$ cat config.mk
export PLATFORM = asap7
export DESIGN_NAME = adder_bist_ctrl
export DESIGN_NICKNAME = d
export VERILOG_FILES = /design/src/rtl/adder_bist_pkg.sv /design/src/rtl/adder_bist_lfsr.sv /design/src/rtl/adder_bist_ctrl.sv
export SDC_FILE = /design/constraint.sdc
export NUM_CORES = 1
export LEC_CHECK = 0
export BUFFER_PORTS_ARGS = -buffer_cell BUFx2_ASAP7_75t_R
export CAP_MARGIN = 25
export CORE_ASPECT_RATIO = 0.9
export CORE_MARGIN = 2
export CORE_UTILIZATION = 48
export CORNER = BC
export CTS_CLUSTER_SIZE = 30
export DETAILED_ROUTE_END_ITERATION = 8
export GPL_TIMING_DRIVEN = 0
export PLACE_DENSITY_LB_ADDON = 0.05
export SETUP_SLACK_MARGIN = 2.0
export SYNTH_ARGS = -nofsm -noshare
export SYNTH_HDL_FRONTEND = slang
export SYNTH_SLANG_ARGS = --single-unit
$ cat constraint.sdc
# times in ps, capacitances in fF
create_clock -name i_clk -period 515 [get_ports i_clk]
set_input_delay 77.25 -clock i_clk [delete_from_list [all_inputs] [get_ports i_clk]]
set_output_delay 77.25 -clock i_clk [all_outputs]
set_load 2 [all_outputs]
$ cat src/rtl/adder_bist_pkg.sv
// Shared constants for the adder-bank BIST controller: FSM encoding, LFSR polynomial,
// operand-B scrambling and the corner-vector tables used when ADDER_BIST_CORNER_EN is defined.
package adder_bist_pkg;

    localparam int NUM_ADDERS  = 5;
    localparam int NUM_CORNERS = 8;

    localparam logic [2:0] ST_IDLE   = 3'd0;
    localparam logic [2:0] ST_DRIVE  = 3'd1;
    localparam logic [2:0] ST_SETTLE = 3'd2;
    localparam logic [2:0] ST_CHECK  = 3'd3;
    localparam logic [2:0] ST_DONE   = 3'd4;

    // Galois taps for x^32+x^22+x^2+x+1, right-shifting form
    localparam logic [31:0] LFSR_MASK = 32'h8020_0003;
    localparam logic [31:0] B_XOR     = 32'h5A5A_5A5A;

    // Entry 0 is the rightmost element of each packed table
    localparam logic [NUM_CORNERS-1:0][31:0] CORNER_A = {
        32'h0000_FFFF, 32'h0000_0001, 32'hAAAA_AAAA, 32'h8000_0000,
        32'h7FFF_FFFF, 32'hFFFF_FFFF, 32'hFFFF_FFFF, 32'h0000_0000
    };
    localparam logic [NUM_CORNERS-1:0][31:0] CORNER_B = {
        32'h0000_0001, 32'hFFFF_FFFE, 32'h5555_5555, 32'h8000_0000,
        32'h0000_0001, 32'hFFFF_FFFF, 32'h0000_0001, 32'h0000_0000
    };

    function automatic logic [31:0] lfsr_next(input logic [31:0] cur);
        return (cur >> 1) ^ (cur[0] ? LFSR_MASK : 32'h0);
    endfunction

    function automatic logic [31:0] derive_b(input logic [31:0] cur);
        return {cur[15:0], cur[31:16]} ^ B_XOR;
    endfunction

    function automatic logic [31:0] safe_seed(input logic [31:0] seed);
        return (seed == 32'h0) ? 32'h1 : seed;
    endfunction

endpackage

$ cat src/rtl/adder_bist_lfsr.sv
// 32-bit Galois LFSR operand generator; a zero seed is replaced by 1 so the
// all-zero lock-up state can never be entered.
module adder_bist_lfsr
    import adder_bist_pkg::*;
#(
    parameter logic [31:0] RESET_SEED = 32'h1
) (
    input  logic        i_clk,
    input  logic        i_rst_n,
    input  logic        i_load,
    input  logic [31:0] i_seed,
    input  logic        i_step,
    output logic [31:0] o_state
);

    logic [31:0] state;

    always_ff @(posedge i_clk or negedge i_rst_n) begin
        if (!i_rst_n) begin
            state <= safe_seed(RESET_SEED);
        end else if (i_load) begin
            state <= safe_seed(i_seed);
        end else if (i_step) begin
            state <= lfsr_next(state);
        end
    end

    assign o_state = state;

endmodule

$ cat src/rtl/adder_bist_ctrl.sv
// BIST controller for the 32-bit adder bank: drives operands, checks all sums against a+b.
// Define ADDER_BIST_CORNER_EN to prefix each run with the fixed corner-vector table.
module adder_bist_ctrl
    import adder_bist_pkg::*;
#(
    parameter int          NUM_VECTORS   = 1024,
    parameter int          SETTLE_CYCLES = 1,
    parameter logic [31:0] SEED          = 32'hACE1_2025
) (
    input  logic        i_clk,
    input  logic        i_rst_n,
    input  logic        i_start,
    output logic [31:0] o_a,
    output logic [31:0] o_b,
    input  logic [31:0] i_sum_cra,
    input  logic [31:0] i_sum_cla,
    input  logic [31:0] i_sum_csa,
    input  logic [31:0] i_sum_cska,
    input  logic [31:0] i_sum_ksa,
    output logic        o_busy,
    output logic        o_done,
    output logic        o_pass,
    output logic [4:0]  o_err_mask,
    output logic [15:0] o_err_count,
    output logic [15:0] o_vec_count
);

    localparam logic [31:0] SEED_EFF    = safe_seed(SEED);
    localparam logic [15:0] LAST_VECTOR = 16'(NUM_VECTORS);
    localparam logic [15:0] SETTLE_LAST = 16'(SETTLE_CYCLES - 1);
    localparam logic [2:0]  AFTER_DRIVE = (SETTLE_CYCLES > 0) ? ST_SETTLE : ST_CHECK;

    logic [2:0]            state;
    logic [31:0]           a;
    logic [31:0]           b;
    logic [15:0]           settle_cnt;
    logic [NUM_ADDERS-1:0] err_mask;
    logic [15:0]           err_count;
    logic [15:0]           vec_count;

    logic [31:0]           lfsr_state;
    logic                  lfsr_load;
    logic                  lfsr_step;
    logic                  use_corner;
    logic [31:0]           drive_a;
    logic [31:0]           drive_b;
    logic [31:0]           golden;
    logic [NUM_ADDERS-1:0] mismatch;
    logic [15:0]           vec_next;
    logic                  start_ok;

    assign start_ok  = i_start && ((state == ST_IDLE) || (state == ST_DONE));
    assign lfsr_load = start_ok;
    assign lfsr_step = (state == ST_DRIVE) && !use_corner;

    adder_bist_lfsr #(
        .RESET_SEED (SEED_EFF)
    ) u_lfsr (
        .i_clk   (i_clk),
        .i_rst_n (i_rst_n),
        .i_load  (lfsr_load),
        .i_seed  (SEED_EFF),
        .i_step  (lfsr_step),
        .o_state (lfsr_state)
    );

`ifdef ADDER_BIST_CORNER_EN
    // Corner vectors take the first slots of the run and leave the LFSR untouched
    assign use_corner = (vec_count < 16'(NUM_CORNERS));

    always_comb begin
        drive_a = lfsr_state;
        drive_b = derive_b(lfsr_state);
        if (use_corner) begin
            drive_a = CORNER_A[vec_count[2:0]];
            drive_b = CORNER_B[vec_count[2:0]];
        end
    end
`else
    assign use_corner = 1'b0;
    assign drive_a    = lfsr_state;
    assign drive_b    = derive_b(lfsr_state);
`endif

    always_comb begin
        golden   = a + b;
        mismatch = {i_sum_ksa  != golden,
                    i_sum_cska != golden,
                    i_sum_csa  != golden,
                    i_sum_cla  != golden,
                    i_sum_cra  != golden};
        vec_next = vec_count + 16'd1;
    end

    always_ff @(posedge i_clk or negedge i_rst_n) begin
        if (!i_rst_n) begin
            state      <= ST_IDLE;
            a          <= 32'h0;
            b          <= 32'h0;
            settle_cnt <= 16'h0;
            err_mask   <= '0;
            err_count  <= 16'h0;
            vec_count  <= 16'h0;
        end else begin
            case (state)
                ST_IDLE, ST_DONE: begin
                    if (i_start) begin
                        err_mask  <= '0;
                        err_count <= 16'h0;
                        vec_count <= 16'h0;
                        state     <= ST_DRIVE;
                    end
                end
                ST_DRIVE: begin
                    a          <= drive_a;
                    b          <= drive_b;
                    settle_cnt <= 16'h0;
                    state      <= AFTER_DRIVE;
                end
                ST_SETTLE: begin
                    if (settle_cnt == SETTLE_LAST) begin
                        state <= ST_CHECK;
                    end else begin
                        settle_cnt <= settle_cnt + 16'd1;
                    end
                end
                ST_CHECK: begin
                    err_mask <= err_mask | mismatch;
                    // Count is per vector, not per failing adder, and sticks at all-ones
                    if ((|mismatch) && (err_count != 16'hFFFF)) begin
                        err_count <= err_count + 16'd1;
                    end
                    vec_count <= vec_next;
                    state     <= (vec_next == LAST_VECTOR) ? ST_DONE : ST_DRIVE;
                end
                default: begin
                    state <= ST_IDLE;
                end
            endcase
        end
    end

    assign o_a         = a;
    assign o_b         = b;
    assign o_busy      = (state == ST_DRIVE) || (state == ST_SETTLE) || (state == ST_CHECK);
    assign o_done      = (state == ST_DONE);
    assign o_pass      = (state == ST_DONE) && (err_count == 16'h0);
    assign o_err_mask  = err_mask;
    assign o_err_count = err_count;
    assign o_vec_count = vec_count;

endmodule
# Word level (Yosys, flattened, before mapping)
# Cells that the tools add are included.
# Widths: inputs -> output; s select.
dict set report word_totals {
  output_inout_bits 104
  wordCells 63
  register_bits 152
}
dict set report op_classes {
  n_addsub 4
  muxes 15
  reduce_logical 18
  n_bitwise 3
  n_eq_ne 15
}
# op count
set op_table {}
lappend op_table {{$ne 32x32->1} 5}
lappend op_table {{$mux 32} 3}
lappend op_table {{$pmux 16 s2} 3}
lappend op_table {{$add 16x1->16 const B} 3}
lappend op_table {{$mux 16} 3}
lappend op_table {{$add 32x32->32} 1}
lappend op_table {{$logic_not 16->1} 2}
lappend op_table {{$xor 31x32->32} 1}
lappend op_table {{$eq 16x11->1 const B} 1}
lappend op_table {{$ne 16x16->1 const B} 1}
lappend op_table {{$not 16->16} 1}
lappend op_table {{$pmux 3 s4} 1}
lappend op_table {{$pmux 5 s2} 1}
lappend op_table {{$mux 3} 3}
lappend op_table {{$ne 2x2->1 const B} 4}
lappend op_table {{$eq 3x2->1 const B} 2}
lappend op_table {{$reduce_and 2->1} 3}
lappend op_table {{$reduce_bool 2->1} 3}
lappend op_table {{$mux 5} 1}
lappend op_table {{$or 5x5->5} 1}
lappend op_table {{$reduce_or 5->1} 1}
lappend op_table {{$eq 3x1->1 const B} 1}
lappend op_table {{$eq 3x3->1 const B} 1}
lappend op_table {{$logic_and 1x1->1} 3}
lappend op_table {{4 further kinds} 6}

# Depth between registers and ports, before layout
# Gate-level depths: netlist (run 1).
dict set report logic_depth {
  ltp_word 6
  mapped_depth 18
  mapped_depth_nobuf 13
}

# By module
# A second synthesis (run 1) with hierarchy kept.
dict set report unflattened {
  cells_unflattened 1974
  hier_area_um2 240.147
}
# module seq_area_each_um2 instances cells_each area_per_inst_um2
set modules_own_cells {}
lappend modules_own_cells {adder_bist_ctrl 39.424 1 1782 213.189}
lappend modules_own_cells {adder_bist_lfsr 12.131 1 192 26.958}

# Worst setup path after synthesis (run 1)
# No wires, ideal clock.
dict set report synth_timing {
  kind {register -> register}
  start {reg a[4] (netlist: o_a[4])}
  end {reg err_count[14] (netlist: o_err_count[14])}
  n_path_buf 1
  t_arrival_ps 430.0
  path_stages_with_launch 15
  period_less_slack_ps 444.8
  slack_ps 70.2
  setup_time_ps 14.8
  path_cell_list {DFFASRHQNx1 -> XNOR2x1 -> OR4x1 -> OA211x2 -> XNOR2x1 -> XOR2x2 -> OR4x1 -> OR5x1 -> OR4x1 -> OR4x1 -> OR5x1 -> OR5x1 -> BUFx6f -> NAND2x2 -> AO221x2}
}
dict set report synth_between {
  elab_chain_len 6
}
# item line
set synth_rtl {}
lappend synth_rtl {{start: declaration} adder_bist_ctrl.sv:34} ;# logic [31:0] a;
lappend synth_rtl {{start signal: assignment} adder_bist_ctrl.sv:115} ;# a <= drive_a;
lappend synth_rtl {{$add 32x32->32 *} adder_bist_ctrl.sv:86} ;# golden = a + b;
lappend synth_rtl {{$ne 32x32->1 (on tied branches)} --}
lappend synth_rtl {{$reduce_or 5->1 *} adder_bist_ctrl.sv:130} ;# if ((|mismatch) && (err_count != 16'hFFFF)) begin
lappend synth_rtl {{$logic_and 1x1->1 *} adder_bist_ctrl.sv:130}
lappend synth_rtl {{$ne 2x2->1 (no source line) *} --}
lappend synth_rtl {{$reduce_and 3->1 (no source line) *} --}
lappend synth_rtl {{end signal: assignment} adder_bist_ctrl.sv:131} ;# err_count <= err_count + 16'd1;
lappend synth_rtl {{end: declaration} adder_bist_ctrl.sv:38} ;# logic [15:0] err_count;
# Mark *: on every way between the ends. The rest lies on a longest branch, timed or not.
# A chain may end at the register's enable or synchronous reset.

# Worst setup path in the final report (run 1)
dict set report layout_timing {
  start {reg a[4] (netlist: o_a[4])}
  end {reg err_count[11] (netlist: o_err_count[11])}
}
# The elaborated chain is that of the path after synthesis.

==> out/qor.txt, run 1 <==
RR Endpoint -> o_err_count[11]
Io pins -> 267
Final Skew -> 5.192 ps
Worst R2R Start -> o_a[4]
Slew @ Worst Pin -> 89.73 ps
R2R cell count -> 15
Final period utilization -> 0.9587
Post-synthesis adder-cell area fraction -> 0.01306
Postcts setup bufs -> 0
Total grt overflow -> 0
Max-slew violation count -> 0
First-pass GRT wire length -> 7.529 mm
Seq/Total Area, Yosys -> 0.2851
Simple-Gate Fraction of Synth Area -> 0.2115
Synth area leaders -> DFFASRHQNx1 29%, XNOR2x2 11%, XOR2x2 9.0%
Area leader, netlist -> DFFASRHQNx1
Fin. Hold Viols -> 0
CTS tree -> built
Reg2Reg Setup Slack -> 21 ps
Critical Setup Path Class -> flip-flop to flip-flop
Via count of the first global-routing pass -> 12.92k
Startpoint types -> flip-flop
Post-CTS resize count -> 0
Layout Nets -> 1,904
Initial core utilization -> 0.4910
Cell Area, Synth -> 180.8 µm²
Arr. time, crit path -> 541 ps
Area Overhead vs Synth -> 19.74%
Post-Route WL -> 5.083 mm
Status -> finished clean
Setup-violating endpoint count in the final report -> 0
Worst rel slew slack -> 0.7196
Routed Antenna Nets -> 0
CP endpoint -> o_err_count[11]
Max-cap viol count -> 0
CTS Buf Count -> 17
Die area -> 548.2 µm²
Syn Inst Count -> 1,318
Via density -> 7.582
Clock sink total -> 136
Share of Yosys cell area claimed by the top area cell type -> 0.2851
Post-synthesis xor/xnor area fraction -> 0.2066
Via count -> 14.32k
Count of state elements after synthesis -> 136
Tot GR Track Use -> 0.1089
Iter 0 DRT Violations -> 342
CORE AREA -> 368.3 µm²
Mean post-synth cell area -> 0.1372 µm²
Die Span Y -> 22.41 µm
DR WL/cell -> 2.692 µm
Clock tree root buffer cell -> BUFx4
Dpl hpwl -> 4.235 mm
Compound-Gate Fraction of Synth Area -> 0.2201
Crit path max fanout -> 10
Share of flip-flops with an asynchronous set or reset -> 1.000
H-tree depth -> 4
Worst skew pair latency -> 64 ps
Max frequency -> 2025 MHz
Final Wtd Congestion -> 0.5801
Hold crit path type -> primary input to asynchronous set/reset pin
Syn. warnings -> 1
Antenna fix cells -> 0
Largest family of logic cells by synthesized area -> compound AO/OA/AOI/OAI gates
RSZ-0062 raised after global routing -> false
Critical Path RT -> 563 ps
Drt drc -> 0
Deepest clock path buffer count -> 2
CP Capture Type -> flip-flop
Worst setup startpoint -> o_a[4]
Pre-antenna DRT Iters -> 4
Clock-pin transition on the worst setup and hold timing paths -> 12 ps
Largest net degree at the start of global routing -> 57
Share of cells above drive strength 1 -> 0.4772
PortBufs -> 266
Die width -> 24.46 µm
Min Tclk post-route -> 493.7 ps
Post-synthesis cell type count -> 47
Fillers -> 2,114
Cts hold-fix bufs -> 0
Setup TNS -> 0 ps
Placement Rows -> 67
Main flop type after synthesis -> DFFASRHQNx1
## metal layers
metal	track usage	vias up	wire, µm
M6	0	0	0
M3	0.2184	902	2432
M2	0.2428	7935	1842
M4	0.03405	202	538
M5	0.03593	4	270
M1	-	5272	-
M7	0	-	0
## kinds of logic (layout without fill, tap and decap cells)
group,count (synthesis),after routing
AND/OR/NAND/NOR,402,402
AO/OA/AOI/OAI,337,337
XOR/XNOR,232,232
buffers and inverters,192,493
flip-flops,136,136
adder cells (fa/ha/maj),18,18
other,1,136
## worst max-delay path, cell delays in order (launching register included)
cell and delay [ps]:
DFFASRHQNx1 61, XNOR2x1 39, OR4x1 35, OA211x2 35
XNOR2x1 28, XOR2x2 23, OR4x1 25, OR5x1 32
OR4x1 27, OR4x1 26, OR5x1 38, OR5x1 37
BUFx6f 19, BUFx12f 16, AOI21x1 9, AO21x2 14
## stage by stage
step	hold slack, ps	setup WS (ps)	std cells	area (µm²)	utilization
after global routing	1.177	8.323	1888	216.5	0.5879
after CTS	4.563	23.89	1888	216.5	0.5879
after floorplan	36.79	70.15	1453	186.7	-
after detailed placement	38.41	28.90	1856	211.0	0.5729
after global placement	37.94	28.76	1853	210.0	0.5703
final	3.516	21.25	1888	216.5	0.5879
## flip-flops by register name, indices dropped and copies added (netlist names)
name,flops
u_lfsr.o_state,32
o_a,31
o_b,17
o_err_count,16
o_vec_count,16
settle_cnt,16
o_err_mask,5
state,3
## layout by cell type (no fill, tap or decap), drive strengths merged, types with 29 or more instances in the layout
cell,count
XOR2,102
XNOR2,130
OR2,36
AND3,42
INV,119
DFFASRHQN,136
NAND2,52
OAI21,46
BUF,374
AO21,88
TIEHI,136
OR4,43
OR3,49
NOR2,38
AND4,29
AND2,71
AOI21,53
OA21,59
## synth_stat cells, types with 9 or more instances
cell type      n
AND2x2        71
AND3x1        41
AND4x1        29
AND5x1        18
AO21x1        79
AO21x2         9
AO32x1         9
AOI211x1      26
AOI21x1       53
BUFx2         64
DFFASRHQNx1  136
INVx1        112
MAJx2         18
NAND2x1       50
NOR2x1        37
OA211x2       17
OA21x2        59
OAI21x1       46
OR2x2         36
OR3x1         49
OR4x1         43
OR5x1         10
XNOR2x1       10
XNOR2x2      120
XOR2x2       102
## final cells by class
cell class	instances	area, µm²	share of cell area
multi-input cells	989	117.8	0.5439
flip-flops and latches	136	51.55	0.2381
repair buffers	269	20.37	0.09407
plain buffers	80	6.561	0.03030
tie cells	136	5.949	0.02747
clock buffers	25	4.899	0.02263
inverters	112	4.899	0.02263
well taps	134	3.907	0.01805
clock inverters	7	0.6124	0.002828
## how the worst min path moves through the flow
| stage | slack [ps] | cells after the start | to | startpoint |
|---|---|---|---|---|
| 4_1_cts | 5 | 1 | o_err_mask[2] | i_rst_n |
| 2_1_floorplan | 37 | 1 | u_lfsr.o_state[21] | u_lfsr.o_state[21] |
| 3_5_place_dp | 38 | 1 | u_lfsr.o_state[21] | u_lfsr.o_state[21] |
| 5_1_grt | 1 | 1 | o_err_mask[2] | i_rst_n |
| 6_report | 4 | 1 | o_err_mask[2] | i_rst_n |
| 3_3_place_gp | 38 | 1 | u_lfsr.o_state[21] | u_lfsr.o_state[21] |
Power of run 1 is left out: the tool's default activity adds up to more than one toggle a clock period on the data nets, which glitch-free logic cannot reach.
==> run 2, diff against run 1 <==
==> constraint.sdc (replaced) <==
# times in ps, capacitances in fF
create_clock -name i_clk -period 460 [get_ports i_clk]
set_input_delay 69 -clock i_clk [delete_from_list [all_inputs] [get_ports i_clk]]
set_output_delay 69 -clock i_clk [all_outputs]
set_load 2 [all_outputs]
==> run 2 against run 1 <==
The flow now finishes with violations (setup timing). Wire length up 1.1%. Via count rose by 1.8%. First-iteration DRC count fell by 3.5%. Cell count is 2.5% higher. Non-clock buffer count increased by 47. Largest cell class unchanged. Sequential share of layout area down 0.53 points. Global-route usage is 0.12 points higher. Count of clock-buffer cells in the layout did not move.
==> out/qor.txt, run 2 (synthesis results as in run 1) <==
Status -> complete, but fails checks
Failing checks -> setup timing
Setup-violating endpoint count in the final report -> 13
Via count of the first global-routing pass -> 13.15k
Final Wtd Congestion -> 0.5801
First-pass GRT wire length -> 7.623 mm
Placement Rows -> 67
Crit path max fanout -> 9
Pre-antenna DRT Iters -> 4
Via count -> 14.57k
PnR worst setup slack -> -9.559 ps
Commonest non-fill, non-tap cells in the layout -> 325 x BUFx2, 136 x DFFASRHQNx1, 136 x TIEHIx1
Iter 0 DRT Violations -> 330
CTS Buf Count -> 17
Io pins -> 267
Worst setup startpoint -> o_a[3]
Worst R2R Start -> o_a[3]
Worst rel slew slack -> 0.6576
DR WL/cell -> 2.655 µm
CORE AREA -> 368.3 µm²
H-tree depth -> 4
Layout Nets -> 1,951
Startpoint types -> flip-flop
Total grt overflow -> 0
RSZ-0062 raised after global routing -> true
Clock-pin transition on the worst setup and hold timing paths -> 13 ps
Setup TNS -> -94.19 ps
Final period utilization -> 1.021
Drt drc -> 0
Share of cells above drive strength 1 -> 0.4964
Clock tree root buffer cell -> BUFx4
Critical Setup Path Class -> flip-flop to flip-flop
Dpl hpwl -> 4.235 mm
Die width -> 24.46 µm
PortBufs -> 266
Max frequency -> 2130 MHz
Arr. time, crit path -> 515 ps
Critical Path RT -> 505 ps
Tot GR Track Use -> 0.1102
Max-slew violation count -> 0
Final instance area -> 221.4 µm²
Routed Antenna Nets -> 0
Placed cell count -> 1,856
Largest register FFs -> 32
Min Tclk post-route -> 469.6 ps
Final Skew -> 10.89 ps
Most common cell after layout, fill and taps aside -> BUFx2
Antenna fix cells -> 0
Slew @ Worst Pin -> 109.6 ps
Hold crit path type -> primary input to asynchronous set/reset pin
Clock sink total -> 136
Post-route insts no fill -> 1,935
Die area -> 548.2 µm²
Worst skew pair latency -> 68 ps
Post-DP Area -> 211.0 µm²
Fin. Hold Viols -> 0
Die Span Y -> 22.41 µm
Largest net degree at the start of global routing -> 57
CTS tree -> built
CP Capture Type -> flip-flop
Area Overhead vs Synth -> 22.44%
Initial core utilization -> 0.4910
Via density -> 7.529
Post-Route WL -> 5.138 mm
Deepest clock path buffer count -> 2
Max-cap viol count -> 0
==> run 2: path summary, 6_finish.rpt <==
| kind | end | slack, ps | depth (start not counted) |
|---|---|---|---|
| setup / recovery | o_err_count[5] | -10 | 17 |
| hold / removal | o_err_mask[2] | 11 | 2 |
| setup reg to reg | o_err_count[5] | -10 | 17 |
| hold reg to reg | u_lfsr.o_state[21] | 39 | 1 |
| max in group asynchronous | u_lfsr.o_state[21] | 313 | 5 |
| min in group i_clk | state[2] | 26 | 3 |
==> run 2: final cells by class <==
cell class / count / area, µm²
Buffer: 80 / 6.736
Inverter: 112 / 4.899
Timing Repair Buffer: 316 / 24.76
Clock inverter: 7 / 0.6124
Multi-Input combinational cell: 989 / 118.1
Clock buffer: 25 / 4.899
Tie cell: 136 / 5.949
Fill cell: 2124 / 146.9
Sequential cell: 136 / 51.55
Tap cell: 134 / 3.907
==> run 2: worst max-delay path, cell delays in order (launching register included) <==
cell and delay, ps:
DFFASRHQNx1 44, BUFx3 18, XNOR2x2 29, BUFx3 15, OR2x2 21, OA211x2 30
OA31x2 23, OA21x2 24, OA21x2 19, XNOR2x2 28, XNOR2x2 27, OR5x1 32
OR5x1 37, OR5x1 33, BUFx6f 19, BUFx6f 17, AOI21x1 9, AO21x2 14
==> run 2: metrics by stage <==
step / setup slack (ps) / util / hold WS, ps
after floorplan: 15.15 / - / 36.79
after global placement: -26.24 / 0.5703 / 37.94
after CTS: -0.2802 / 0.5991 / 7.763
final: -9.559 / 0.6012 / 10.90
after detailed placement: -26.10 / 0.5729 / 38.41
after global routing: -15.64 / 0.6012 / 6.839
==> run 2: layer usage <==
| layer | vias to the layer above | wire length, µm | GRT usage |
|---|---|---|---|
| M1 | 5368 | - | - |
| M2 | 8062 | 1837 | 0.2459 |
| M3 | 922 | 2471 | 0.2214 |
| M4 | 210 | 550 | 0.03284 |
| M5 | 6 | 271 | 0.03672 |
| M6 | 0 | 8 | 0 |
| M7 | - | 0 | 0 |
==> run 2: timing repair <==
item / CTS / global route
hold buffers: 1 / 0
hold endpoints to repair: 1 / 0
gates cloned: 0 / 1
setup buffers: 41 / 4
resized for setup: 6 / 16
pin swaps: 21 / 6
setup endpoints to repair: 16 / 16
Power of run 2 is left out for the same reason.
